**src/rtl/ahb_refill_arbiter.sv**
```systemverilog
// Two-port line-refill arbiter driving one AHB-lite read master with WRAP4 bursts.
// Define ARB_FIXED_PRIO_EN for fixed priority (port 0 wins ties); default is round robin.
module ahb_refill_arbiter #(
    parameter int unsigned ADDR_W = 32,
    parameter int unsigned DATA_W = 32
) (
    input  logic              hclk,
    input  logic              hrst,
    input  logic [1:0]        req_valid,
    input  logic [ADDR_W-1:0] req_addr0,
    input  logic [ADDR_W-1:0] req_addr1,
    output logic [1:0]        req_ready,
    output logic              resp_valid,
    output logic              resp_id,
    output logic [1:0]        resp_off,
    output logic [DATA_W-1:0] resp_data,
    output logic              resp_last,
    output logic              resp_err,
    output logic [ADDR_W-1:0] m_haddr,
    output logic [1:0]        m_htrans,
    output logic [2:0]        m_hburst,
    output logic [2:0]        m_hsize,
    output logic              m_hwrite,
    input  logic              m_hready,
    input  logic              m_hresp,
    input  logic [DATA_W-1:0] m_hrdata
);

    localparam logic [1:0] TransIdle   = 2'b00;
    localparam logic [1:0] TransNonseq = 2'b10;
    localparam logic [1:0] TransSeq    = 2'b11;

    typedef enum logic [2:0] {StIdle, StAddr, StBurst, StLast, StErr} state_e;

    state_e            state_q, state_d;
    logic [1:0]        cnt_q, cnt_d;
    logic [ADDR_W-1:0] addr_q, addr_d;
    logic              id_q, id_d;
    logic [1:0]        ready_q, ready_d;
    logic              grant_id;
    logic [1:0]        base_off;
    logic [1:0]        seq_off;
    logic              data_phase;
    logic              err_first;
`ifndef ARB_FIXED_PRIO_EN
    logic              last_grant_q, last_grant_d;
`endif

    assign m_hburst  = 3'b010;
    assign m_hsize   = 3'b010;
    assign m_hwrite  = 1'b0;
    assign req_ready = ready_q;
    assign resp_id   = id_q;

    assign base_off   = addr_q[3:2];
    assign seq_off    = base_off + cnt_q;
    assign data_phase = (state_q == StBurst) || (state_q == StLast);
    // First cycle of the two-cycle AHB ERROR response.
    assign err_first  = data_phase && m_hresp && !m_hready;

`ifdef ARB_FIXED_PRIO_EN
    assign grant_id = ~req_valid[0];
`else
    assign grant_id = (&req_valid) ? ~last_grant_q : req_valid[1];
`endif

    always_comb begin
        state_d  = state_q;
        cnt_d    = cnt_q;
        addr_d   = addr_q;
        id_d     = id_q;
        ready_d  = 2'b00;
        m_htrans = TransIdle;
        m_haddr  = '0;
`ifndef ARB_FIXED_PRIO_EN
        last_grant_d = last_grant_q;
`endif
        unique case (state_q)
            StIdle: begin
                if (|req_valid) begin
                    state_d = StAddr;
                    addr_d  = grant_id ? req_addr1 : req_addr0;
                    id_d    = grant_id;
                    ready_d = grant_id ? 2'b10 : 2'b01;
`ifndef ARB_FIXED_PRIO_EN
                    last_grant_d = grant_id;
`endif
                end
            end
            StAddr: begin
                m_htrans = TransNonseq;
                m_haddr  = addr_q;
                if (m_hready) begin
                    state_d = StBurst;
                    cnt_d   = 2'd1;
                end
            end
            StBurst: begin
                if (err_first) begin
                    state_d = StErr;
                    cnt_d   = 2'd0;
                end else begin
                    m_htrans = TransSeq;
                    m_haddr  = {addr_q[ADDR_W-1:4], seq_off, 2'b00};
                    if (m_hready) begin
                        if (cnt_q == 2'd3) begin
                            state_d = StLast;
                            cnt_d   = 2'd0;
                        end else begin
                            cnt_d = cnt_q + 2'd1;
                        end
                    end
                end
            end
            StLast: begin
                if (err_first) begin
                    state_d = StErr;
                end else if (m_hready) begin
                    state_d = StIdle;
                end
            end
            StErr: begin
                if (m_hready) begin
                    state_d = StIdle;
                end
            end
            default: state_d = StIdle;
        endcase
    end

    // Read data for the beat whose address phase completed last cycle.
    always_comb begin
        resp_valid = data_phase && m_hready && !m_hresp;
        resp_off   = (state_q == StLast) ? (base_off + 2'd3) : (base_off + cnt_q - 2'd1);
        resp_data  = resp_valid ? m_hrdata : '0;
        resp_last  = resp_valid && (state_q == StLast);
        resp_err   = (state_q == StErr) && m_hready;
        if (!resp_valid) begin
            resp_off = 2'd0;
        end
    end

    always_ff @(posedge hclk) begin
        if (hrst) begin
            state_q <= StIdle;
            cnt_q   <= 2'd0;
            addr_q  <= '0;
            id_q    <= 1'b0;
            ready_q <= 2'b00;
`ifndef ARB_FIXED_PRIO_EN
            last_grant_q <= 1'b1;
`endif
        end else begin
            state_q <= state_d;
            cnt_q   <= cnt_d;
            addr_q  <= addr_d;
            id_q    <= id_d;
            ready_q <= ready_d;
`ifndef ARB_FIXED_PRIO_EN
            last_grant_q <= last_grant_d;
`endif
        end
    end

    // A requester may only withdraw after its accept pulse.
    for (genvar i = 0; i < 2; i++) begin : g_req_hold
        assert property (@(posedge hclk) disable iff (hrst)
            (req_valid[i] && !req_ready[i]) |=> req_valid[i]);
    end

endmodule

```
**config.mk**
```make
export PLATFORM = asap7
export DESIGN_NAME = ahb_refill_arbiter
export DESIGN_NICKNAME = d
export VERILOG_FILES = /design/src/rtl/ahb_refill_arbiter.sv
export SDC_FILE = /design/constraint.sdc
export NUM_CORES = 1
export LEC_CHECK = 0
export BUFFER_PORTS_ARGS = -buffer_cell BUFx2_ASAP7_75t_R
export CORE_ASPECT_RATIO = 1.25
export CORE_MARGIN = 1
export CORE_UTILIZATION = 48
export CORNER = WC
export CTS_BUF_LIST = BUFx2_ASAP7_75t_R
export CTS_CLUSTER_SIZE = 28
export DETAILED_ROUTE_END_ITERATION = 16
export PLACE_DENSITY_LB_ADDON = 0.15
export SLEW_MARGIN = 25
export SYNTH_ARGS = -nofsm -noshare
export SYNTH_HDL_FRONTEND = slang
export SYNTH_SLANG_ARGS = --single-unit
```
**constraint.sdc**
```tcl
# times in ps, capacitances in fF
create_clock -name hclk -period 520 [get_ports hclk]
set_input_delay 104 -clock hclk [delete_from_list [all_inputs] [get_ports hclk]]
set_output_delay 104 -clock hclk [all_outputs]
set_load 5 [all_outputs]
```
Yosys cells after proc, flatten, opt, wreduce, memory -nomap -nowiden
Cells that the tools add are included.
{"block": "totals", "regBits": 41, "latch_bits": 0, "ram_bits": 0, "mem_bits_ro": 0, "in_bits": 102, "output_inout_bits": 81, "elab_cells": 62, "mem_count": 0}
{"block": "op_classes", "addsub": 4, "n_mul": 0, "n_div": 0, "n_lt_le_gt_ge": 0, "n_eq_ne": 9, "shifts": 0, "muxes": 23, "bitwise_logic": 3, "reduce_logical": 17}
{"operator": "32-bit two-way mux", "n": 3}
{"operator": "32-bit one-hot mux with 2 select lines", "n": 1}
{"operator": "3-bit two-way mux", "n": 7}
{"operator": "2-bit two-way mux", "n": 8}
{"operator": "3-bit one-hot mux with 5 select lines", "n": 1}
{"operator": "2-bit one-hot mux with 2 select lines", "n": 2}
{"operator": "3-bit by 2-bit == test with 1-bit output, second input constant", "n": 2}
{"operator": "1-bit logical AND", "n": 6}
{"operator": "2-bit inequality test, second input constant", "n": 2}
{"operator": "2-bit AND reduction", "n": 2}
{"operator": "4-bit AND reduction", "n": 1}
{"operator": "3-bit by 1-bit == test with 1-bit output, second input constant", "n": 1}
{"operator": "3-bit == test, second input constant", "n": 1}
{"operator": "3-bit logical NOT", "n": 1}
{"operator": "3-bit by 2-bit inequality test with 1-bit output, second input constant", "n": 1}
{"operator": "3-bit inequality test, second input constant", "n": 1}
{"operator": "1-bit NOT", "n": 3}
{"operator": "3-bit AND reduction", "n": 1}
{"operator": "3-bit OR reduction", "n": 1}
{"operator": "2-bit by 1-bit adder with 2-bit output, second input constant", "n": 1}
{"operator": "2-bit adder", "n": 1}
{"operator": "2-bit adder, second input constant", "n": 1}
{"operator": "2-bit == test, second input constant", "n": 1}
{"operator": "1-bit logical NOT", "n": 2}
{"operator": "other kinds (5)", "n": 5}

Logic depth before layout (Yosys ltp)
Gate-level depths: netlist (run 1).
{"block": "logic_depth", "depth_word": 6, "depth_mapped": 7, "depth_no_buf": 6}

Worst setup path before layout (run 1)
No wires, ideal clock.
{"block": "synth_path", "path_kind": "register to output", "start": "reg state_q[1]", "end": "out m_haddr[12]", "t_arrival_ps": 369.1, "required_ps": 416.0, "setup_slack_ps": 46.9, "path_stages_with_launch": 7, "n_path_buf": 1, "cell_sequence": "DFFHQNx1 INVx1 AND3x1 NAND2x1 AND2x2 BUFx3 NOR2x1"}
{"block": "synth_between", "elab_chain_len": 6, "elab_cells_between_ends": 8, "classes_between": "eq/ne (3); mux (2); reduce/logical (3)"}
{"item": "start, declared", "line_no": "35", "source": "state_e state_q, state_d;"}
{"item": "start signal, assigned", "line_no": "145", "source": "state_q <= StIdle;"}
{"item": "start signal, assigned", "line_no": "154", "source": "state_q <= state_d;"}
{"item": "3-bit by 2-bit == test with 1-bit output (on tied branches)", "line_no": "57, 78"}
{"item": "1-bit logical OR", "line_no": "57", "source": "assign data_phase = (state_q == StBurst) || (state_q == StLast);"}
{"item": "1-bit logical AND (2 in series)", "line_no": "59", "source": "assign err_first = data_phase && m_hresp && !m_hready;"}
{"item": "32-bit two-way mux", "line_no": "99", "source": "if (err_first) begin"}
{"item": "32-bit one-hot mux with 2 select lines (*)", "line_no": "78", "source": "unique case (state_q)"}
{"item": "end, declared", "line_no": "19", "source": "output logic [ADDR_W-1:0] m_haddr,"}
Mark *: on every way between the ends. The rest lies on a longest branch, timed or not.

Worst setup path after layout (run 1)
{"block": "layout_path", "start": "reg state_q[1]", "end": "out m_haddr[3]"}
The elaborated chain is that of the path after synthesis.

==> reports/qor.yml, run 1 <==
grt:
  grt_pass1_wl_mm: 1.56
  m2_usage_pct: 17.6
  grt-busiest-layer: "M3"
  gr-usage-all-layers_pct: 9.06
  grt_max_degree: 47
  grt_util_m4_pct: 4.76
  grt_overflow_total: 0
  grt_pass1_vias: 3621
  m3_usage_pct: 18.2
worst_setup_path:
  start_kind: "flop"
  worstPathRequired_ps: 416
  cp.arrival_ps: 435
  crit_fanout: 4
  end_kind: "output pin"
  critPathKind: "flop to output pin"
synth:
  ys_seq_area_share_pct: 28.2
  ys_top_cells_by_count: "AND2x2, DFFHQNx1, AO21x1"
  synth_flop_cell: "DFFHQNx1"
  synth.most_common_cell: "AND2x2"
  syn_area_um2: 42.4
  yosysUniqueCellTypes: 28
  yosysTopAreaCellShare_pct: 28.2
  async_flop_share_pct: 0
  synth_area_leaders: "DFFHQNx1, AND2x2, OA211x2, AO21x1, NAND2x1"
  syn_inst: 382
  synth_top_cell_by_area: "DFFHQNx1"
  synth-seq-cells: 41
  avgSynthCellArea_um2: 0.111
  yosysWarnings: 1
clocking:
  clkTransAtPathRegs_ps: 61
  cts.sinks: 41
  clock_path_buffers: 2
  cts_max_level: 2
  cts_tree: "built"
  clock_latency_ps: 81
  cts-buffers-inserted: 5
  cts-root-buf: "BUFx2"
drt:
  wl_m4_um: 109
  drc: 0
  drt-vias-per-instance: 5.94
  routed_wl_mm: 1.02
  postRouteAntennaNets: 0
  wl_m3_um: 471
  wire_per_inst_um: 1.68
  drt_iter0_drc: 79
  dr.pass1.iters: 4
  wl_m2_um: 363
  vias: 3603
pwr:
  comb_power_share_pct: 55.5
  power_frac_clock_pct: 10.1
  p_total_uw: 345
  p_per_area_nw_per_um2: 5780
  p_int_uw: 205
  leakage_uw: 0.969
  p_sw_uw: 139
  pwr-share-seq_pct: 34.4
  p_sw_share_pct: 40.4
  vdd_ir_drop_max_mv: 1.76
timing:
  min_period_ps: 539
  tightest_slew_ps: 173
  fin_tns_setup_ps: -754
  max-slew-margin-rel_pct: 45.9
  slew_violations: 0
  setup_violations: 64
  period_share_pct: 104
  clock.fmax_mhz: 1850
  rsz0062_at_grt: "yes"
  finalHoldViolations: 0
  finalClockSkew_ps: 8.48
  setup_slack_ps: -19.5
cells_and_area:
  multi_input_area_um2: 24.9
  antenna_cells: 0
  fin_nets: 632
  syn2layout_area_growth_pct: 40.5
  drive_gt1_share_pct: 64.2
  final_area_um2: 59.6
  seqCellArea_um2: 12.0
  n_fill_cell: 484
die:
  io_pins: 183
  core_um2: 85.9
  die_x_um: 10.4
  initial_core_util_pct: 49.4
  die_h_um: 12.5
  rows: 38
  die_area_um2: 130
placement:
  place_congestion: 0.575
  numPortBuffers: 175
  dp_hpwl_um: 765
  place_area_um2: 53.1
run:
  maxCapViolations: 0
outcome:
  status: "complete, but fails checks"
  violations: "negative setup slack"
min_path:
  min_path_type: "input pin to flop"
## state kept, by name, summed over array words and instances, names as in the netlist
name	count
addr_q	32
cnt_q	2
last_grant_q	1
state_q	3
req_ready	2
resp_id	1
## path summary, 6_finish.rpt
check,startpoint,cells past startpoint,slack [ps],end
setup / recovery,state_q[1],8,-19,m_haddr[3]
hold / removal,hrst,2,46,state_q[1]
setup reg to reg,state_q[0],7,82,resp_id
hold reg to reg,state_q[0],2,119,state_q[0]
## what timing repair did
action,in CTS,in global routing
pin swaps,1,3
cloned,1,4
setup endpoints to repair,67,67
setup buffers,9,2
resized for setup,108,68
hold buffers,0,0
## stage by stage
step | setup slack [ps] | instances | utilization [%] | hold slack (ps)
floorplan | 46.9 | 387 | - | 112
global placement | 26.7 | 583 | 61.8 | 102
detailed placement | 23.6 | 583 | 61.8 | 103
CTS | -17.8 | 601 | 65.8 | 41.4
global route | -39.5 | 607 | 69.4 | 38.4
finish | -19.5 | 607 | 69.4 | 46.0
## routing by layer
metal / part of all wire (%) / up-vias
M3: 46 / 232
M1: - / 1506
M5: 7.6 / 0
M4: 11 / 96
M2: 36 / 1769
M7: 0 / -
M6: 0 / 0
## placed cells by master (no fill, tap or decap), drive strengths merged
| cell | n |
|---|---|
| AND2 | 67 |
| AND3 | 10 |
| AND4 | 3 |
| AND5 | 1 |
| AO21 | 40 |
| AO22 | 1 |
| AO221 | 2 |
| AOI21 | 2 |
| AOI211 | 1 |
| BUF | 208 |
| DFFHQN | 41 |
| INV | 22 |
| NAND2 | 37 |
| NOR2 | 32 |
| NOR3 | 1 |
| OA21 | 6 |
| OA211 | 33 |
| OAI21 | 7 |
| OR2 | 1 |
| OR3 | 7 |
| OR4 | 1 |
| TIEHI | 2 |
| TIELO | 5 |
| XNOR2 | 1 |
## cells by family (layout without fill, tap and decap cells)
| family | count (synthesis) | in the layout | share of synthesized area (%) |
|---|---|---|---|
| AND/OR/NAND/NOR | 160 | 160 | 33.4 |
| AO/OA/AOI/OAI | 92 | 92 | 22.6 |
| buffers and inverters | 86 | 230 | 15.2 |
| flip-flops | 41 | 41 | 28.2 |
| other | 2 | 7 | 0.206 |
| XOR/XNOR | 1 | 1 | 0.378 |
## worst max-delay path, cell delays in order (launching register included)
cell and delay (ps):
DFFHQNx1 109, INVx2 29, AND3x1 48, NAND2x1 23, BUFx3 39, INVx4 12
AND3x1 34, AO21x1 25, BUFx3 35
## final cells by class
type | count | share of cell area (%)
Multi-Input combinational cell | 253 | 41.8
Timing Repair Buffer | 203 | 31.4
Sequential cell | 41 | 20.1
Tap cell | 76 | 3.72
Inverter | 19 | 1.54
Clock buffer | 5 | 0.611
Tie cell | 7 | 0.514
Clock inverter | 3 | 0.391
## power groups by stage
stage | sequential [uW] | combinational [uW] | clock [uW]
2_1_floorplan | 118 | 148 | 0
3_3_place_gp | 120 | 155 | 0
3_5_place_dp | 121 | 156 | 0
4_1_cts | 116 | 169 | 35.9
5_1_grt | 120 | 200 | 38.1
6_report | 119 | 191 | 34.8
(Power assumes the default switching activity.)
==> run 2, diff against run 1 <==
--- a/config.mk
+++ b/config.mk
@@ -6,9 +6,11 @@
 export NUM_CORES = 1
 export LEC_CHECK = 0
 export BUFFER_PORTS_ARGS = -buffer_cell BUFx2_ASAP7_75t_R
+export CELL_PAD_IN_SITES_DETAIL_PLACEMENT = 0
+export CELL_PAD_IN_SITES_GLOBAL_PLACEMENT = 2
 export CORE_ASPECT_RATIO = 1.25
 export CORE_MARGIN = 1
-export CORE_UTILIZATION = 48
+export CORE_UTILIZATION = 26
 export CORNER = WC
 export CTS_BUF_LIST = BUFx2_ASAP7_75t_R
 export CTS_CLUSTER_SIZE = 28
==> reports/qor.yml, run 2 (same netlist as run 1, synthesis figures left out) <==
clocking:
  cts.sinks: 41  # unchanged
  clock_path_buffers: 2  # unchanged
  cts-root-buf: "BUFx2"
  cts_max_level: 2  # unchanged
  cts_tree: "built"
  clock_latency_ps: 82  # about the same
  cts-buffers-inserted: 5  # unchanged
  clkTransAtPathRegs_ps: 62  # about the same
timing:
  slew_violations: 0  # unchanged
  tightest_slew_ps: 181  # +7.56 ps
  max-slew-margin-rel_pct: 43.6  # -2.4 points
  min_period_ps: 535  # -4.51 ps
  period_share_pct: 103  # -0.87 points
  setup_violations: 54  # -16%
  whs_ps: 46.1  # +0.0925 ps
  clock.fmax_mhz: 1870  # +0.84%
  finalHoldViolations: 0  # unchanged
  finalClockSkew_ps: 8.96  # +0.480 ps
  setup_slack_ps: -15.0  # +4.51 ps
  rsz0062_at_grt: "yes"
cells_and_area:
  drive_gt1_share_pct: 61.4  # -2.8 points
  biggestRegsByFlops: "addr_q x32, state_q x3"
  fin_nets: 635  # +0.47%
  final_cell_mix: "BUFx2, AND2x2, DFFHQNx1, AO21x1, BUFx6f"
  largest_register: "addr_q"
  layout_commonest_cell: "BUFx2"
  final_area_um2: 59.8  # +0.37%
  largest_reg_flops: 32  # unchanged
  n_fill_cell: 843  # +74%
  antenna_cells: 0  # unchanged
  syn2layout_area_growth_pct: 41.0
pwr:
  comb_power_share_pct: 54.2  # -1.3 points
  p_sw_share_pct: 39.7  # -0.70 points
  p_total_uw: 330  # -4.1%
  leakage_uw: 0.985  # +1.6%
  p_int_uw: 198  # -3.0%
  p_per_area_nw_per_um2: 5520  # -4.5%
  power_frac_clock_pct: 10.5  # +0.4 points
  p_sw_uw: 131  # -5.8%
  pwr-share-seq_pct: 35.3  # +0.9 points
  vdd_ir_drop_max_mv: 1.31  # -26%
drt:
  routed_wl_mm: 1.15  # +12%
  drc: 0  # unchanged
  vias: 3603  # unchanged
  wire_per_inst_um: 1.80  # +6.7%
  drt-vias-per-instance: 5.65  # -4.9%
  drt_iter0_drc: 52  # -34%
  dr.pass1.iters: 3  # -1
  postRouteAntennaNets: 0  # unchanged
outcome:
  violations: "negative setup slack"
  status: "complete, but fails checks"
worst_setup_path:
  cp.arrival_ps: 431  # -5 ps
  path_cells: "BUFx3 > NAND2x1 > OR2x2 > AND2x4 > BUFx12f > NOR2x1 > BUFx3"
  crit_fanout: 17  # +13
  start_kind: "flop"
  end_kind: "output pin"
  slowest_delay_ps: 104  # -5 ps
  worstPathRequired_ps: 416  # about the same
  critPathKind: "flop to output pin"
  crit_top_cell: "BUFx3"
  cp_slowest_cell: "DFFHQNx1"
placement:
  dp_hpwl_um: 873  # +14%
  numPortBuffers: 175  # unchanged
  place_area_um2: 54.3  # +2.4%
  place_congestion: 0.552  # -4.1%
  post-place-ws_ps: 43.6  # +20.1 ps
grt:
  gr-usage-all-layers_pct: 6.11  # -3.0 points
  grt_overflow_total: 0  # unchanged
  grt_max_degree: 36  # -23%
  grt_pass1_wl_mm: 1.70  # +8.6%
  grt_pass1_vias: 3629  # +0.22%
die:
  die_h_um: 16.3  # +30%
  initial_core_util_pct: 26.5  # -23 points
  rows: 52  # +37%
  core_um2: 160  # +86%
  die_x_um: 13.4  # +29%
  io_pins: 183  # unchanged
  die_area_um2: 219  # +68%
min_path:
  min_path_type: "input pin to flop"
run:
  maxCapViolations: 0  # unchanged
run 2: layout make-up:
type	count	area, um^2	area share [%]
clock buffer	6	0.437	0.731
tie	7	0.306	0.512
multi-input combinational	253	24.0	40.2
sequential	41	12.0	20.0
clock inverter	2	0.131	0.219
inverter	19	0.904	1.51
tap	104	3.03	5.07
timing repair buffer	206	19.0	31.8
run 2: worst paths after layout:
path	start	end	slack [ps]	depth (start not counted)
worst min-delay path	hrst	state_q[1]	46	2
worst min register to register	last_grant_q	last_grant_q	120	2
worst max register to register	state_q[1]	addr_q[3]	84	7
worst max-delay path	state_q[1]	m_haddr[20]	-15	7
run 2: power groups by stage:
stage | Combinational [uW] | Sequential, uW | Clock (uW)
after detailed placement | 161 | 121 | 0
after global placement | 161 | 121 | 0
after floorplan | 148 | 118 | 0
after global routing | 189 | 118 | 38.4
after CTS | 175 | 117 | 36.6
final | 179 | 117 | 34.7
run 2: metrics by stage:
step / util [%] / cells / setup TNS (ps)
after floorplan: - / 387 / 0
after global placement: 34.0 / 615 / 0
after detailed placement: 34.0 / 615 / 0
after CTS: 36.3 / 633 / -722
after global routing: 37.4 / 638 / -1705
final: 37.4 / 638 / -384
run 2: critical path: cells and delay by family (launching register included):
| kind | cells | cell delay [ps] |
|---|---|---|
| AND/OR/NAND/NOR | 4 | 124 |
| flip-flops | 1 | 104 |
| buffers and inverters | 3 | 113 |
run 2: repair_timing:
| action | in CTS | in global routing |
|---|---|---|
| pin swaps | 3 | 3 |
| cloned | 0 | 3 |
| setup buffers | 11 | 2 |
| endpoints found under the hold margin | 0 | 0 |
| setup endpoints to repair | 67 | 67 |
| resized for setup | 114 | 45 |
| hold buffers | 0 | 0 |
run 2: per-layer routing:
layer | global-route usage, % | up-vias | wire (um)
M7 | 0 | - | 0
M6 | 0 | 0 | 0
M5 | 3.58 | 0 | 100
M4 | 2.69 | 94 | 111
M3 | 12.4 | 235 | 536
M2 | 11.3 | 1762 | 398
M1 | - | 1512 | -
==> run 3, diff against run 2 <==
--- a/config.mk
+++ b/config.mk
@@ -9,7 +9,7 @@
 export CELL_PAD_IN_SITES_DETAIL_PLACEMENT = 0
 export CELL_PAD_IN_SITES_GLOBAL_PLACEMENT = 2
 export CORE_ASPECT_RATIO = 1.25
-export CORE_MARGIN = 1
+export CORE_MARGIN = 2
 export CORE_UTILIZATION = 26
 export CORNER = WC
 export CTS_BUF_LIST = BUFx2_ASAP7_75t_R
==> constraint.sdc (replaced) <==
# times in ps, capacitances in fF
create_clock -name hclk -period 555 [get_ports hclk]
set_input_delay 111 -clock hclk [delete_from_list [all_inputs] [get_ports hclk]]
set_output_delay 111 -clock hclk [all_outputs]
set_load 5 [all_outputs]
==> reports/qor.yml, run 3 (same netlist as run 1, synthesis figures left out) <==
outcome:
  status: "completed"
worst_setup_path:
  start_kind: "flop"
  crit_start: "state_q[1]"
  critPathKind: "flop to output pin"
  crit_fanout: 4  # -13
  slowest_delay_ps: 100  # -3 ps
  end_kind: "output pin"
  regToRegEndpoint: "addr_q[2]"
  path_cells: "INVx1 > AND3x1 > NAND2x1 > BUFx3 > INVx4 > AND3x1 > AO21x1 > BUFx3"
  cp_slowest_cell: "DFFHQNx1"
  worstPathRequired_ps: 444  # +28 ps
  cp.arrival_ps: 430  # about the same
  ff2ff_path_depth: 6  # -1
  crit_end: "m_haddr[3]"
  r2r_start: "state_q[0]"
  rrSetupSlack_ps: 131  # +47 ps
drt:
  routed_wl_mm: 1.30  # +14%
  wire_per_inst_um: 2.03  # +13%
  wl_m3_um: 544  # +1.5%
  dr.pass1.iters: 4  # +1
  drt-vias-per-instance: 5.68  # +0.58%
  vias: 3641  # +1.1%
  wl_m4_um: 142  # +28%
  wl_m2_um: 491  # +23%
  drt_iter0_drc: 64  # +23%
  postRouteAntennaNets: 0  # unchanged
  drc: 0  # unchanged
placement:
  numPortBuffers: 175  # unchanged
  dp_hpwl_mm: 1.08  # +23%
  place_congestion: 0.548  # -0.76%
  post-place-ws_ps: 48.7  # +5.13 ps
  place_area_um2: 54.1  # -0.38%
timing:
  setup_violations: 0  # -100%
  slew_violations: 0  # unchanged
  rsz0062_at_grt: "yes"
  finalClockSkew_ps: 7.17  # -1.79 ps
  min_period_ps: 541
  finalHoldViolations: 0  # unchanged
  setup_slack_ps: 14.4  # +29.3 ps
  max-slew-margin-rel_pct: 43.6  # about the same
  period_share_pct: 97.4
  fin_tns_setup_ps: 0  # +384 ps
  tightest_slew_ps: 181  # -0.00577 ps
  clock.fmax_mhz: 1850
die:
  rows: 52  # unchanged
  die_h_um: 18.3  # +12%
  io_pins: 183  # unchanged
  initial_core_util_pct: 26.7  # +0.13 points
  die_x_um: 15.4  # +15%
  core_um2: 159  # -0.47%
  die_area_um2: 282  # +29%
clocking:
  cts-buffers-inserted: 5  # unchanged
  cts-root-buf: "BUFx2"
  clock_latency_ps: 82  # about the same
  clkTransAtPathRegs_ps: 59  # -3 ps
  cts_tree: "built"
  cts.sinks: 41  # unchanged
  clock_path_buffers: 2  # unchanged
  cts_max_level: 2  # unchanged
  cts-hold-fix-buffers: 0  # unchanged
grt:
  grt_overflow_total: 0  # unchanged
  grt_pass1_wl_mm: 1.94  # +14%
  grt_max_degree: 36  # unchanged
  gr-usage-all-layers_pct: 5.37  # -0.74 points
  grt_pass1_vias: 3506  # -3.4%
cells_and_area:
  final_cell_mix: "BUFx2, AND2x2, BUFx3, DFFHQNx1, AO21x1"
  drive_gt1_share_pct: 61.6  # +0.22 points
  fin_nets: 638  # +0.47%
  biggestRegsByFlops: "addr_q x32, state_q x3"
  layout_commonest_cell: "BUFx2"
  largest_register: "addr_q"
  final_area_um2: 58.2  # -2.8%
  final_util_pct: 36.5  # -0.88 points
  n_fill_cell: 884  # +4.9%
  largest_reg_flops: 32  # unchanged
  syn2layout_area_growth_pct: 37.0
  antenna_cells: 0  # unchanged
min_path:
  min_path_type: "input pin to flop"
pwr:
  leakage_uw: 0.880  # -11%
  vdd_ir_drop_max_mv: 1.15  # -12%
  p_per_area_nw_per_um2: 5310  # -3.8%
  p_total_uw: 309  # -6.5%
run:
  maxCapViolations: 0  # unchanged
[run 3: cell count changes in the layout (fill, tap and decap cells not counted), sizes merged]
cell,previous run,this run
BUF,212,214
INV,21,22
[run 3: worst min path at each step]
stage,start,to,slack [ps],depth (start not counted)
after floorplan,state_q[0],state_q[0],112,2
after global placement,state_q[0],state_q[0],101,1
after detailed placement,state_q[0],state_q[0],100,1
after CTS,hrst,state_q[1],50,2
after global routing,hrst,state_q[1],48,2
final,hrst,state_q[1],55,2
[run 3: through the flow]
stage,hold WS (ps),cells
finish,55.2,641
detailed placement,99.5,614
CTS,49.6,627
floorplan,112,387
global placement,101,614
global route,48.5,641
[run 3: report_power, final]
group	switching, uW	total, uW	leakage (uW)	internal, uW
Combinational	87.0	168	0.757	80.1
Clock	23.5	32.3	0.00754	8.81
Sequential	13.1	109	0.115	95.8
Total	124	309	0.880	185
[run 3: critical path: cells and delay by family, from the launching register on]
kind	cells	cell delay, ps
compound gates	1	25
buf+inv	4	115
flops	1	100
simple gates	3	106
[run 3: final cells by class]
| class | instances | area (um^2) | area share (%) |
|---|---|---|---|
| multi-input combinational | 253 | 24.2 | 41.5 |
| clock inverter | 3 | 0.204 | 0.351 |
| inverter | 19 | 0.904 | 1.55 |
| tap | 104 | 3.03 | 5.21 |
| clock buffer | 5 | 0.365 | 0.627 |
| timing repair buffer | 209 | 17.2 | 29.6 |
| tie | 7 | 0.306 | 0.526 |
| sequential | 41 | 12.0 | 20.6 |
[run 3: per-layer routing]
metal / vias up / global-route usage [%]
M6: 0 / 0
M2: 1786 / 10.1
M3: 237 / 9.49
M4: 98 / 3.55
M7: - / 0
M1: 1518 / -
M5: 2 / 3.54
[run 3: what timing repair did]
item	CTS	global route
pin swaps	1	4
gates resized for setup	20	78
hold endpoints to repair	0	0
setup buffers	5	12
gates cloned	0	2
setup endpoints to repair	66	61
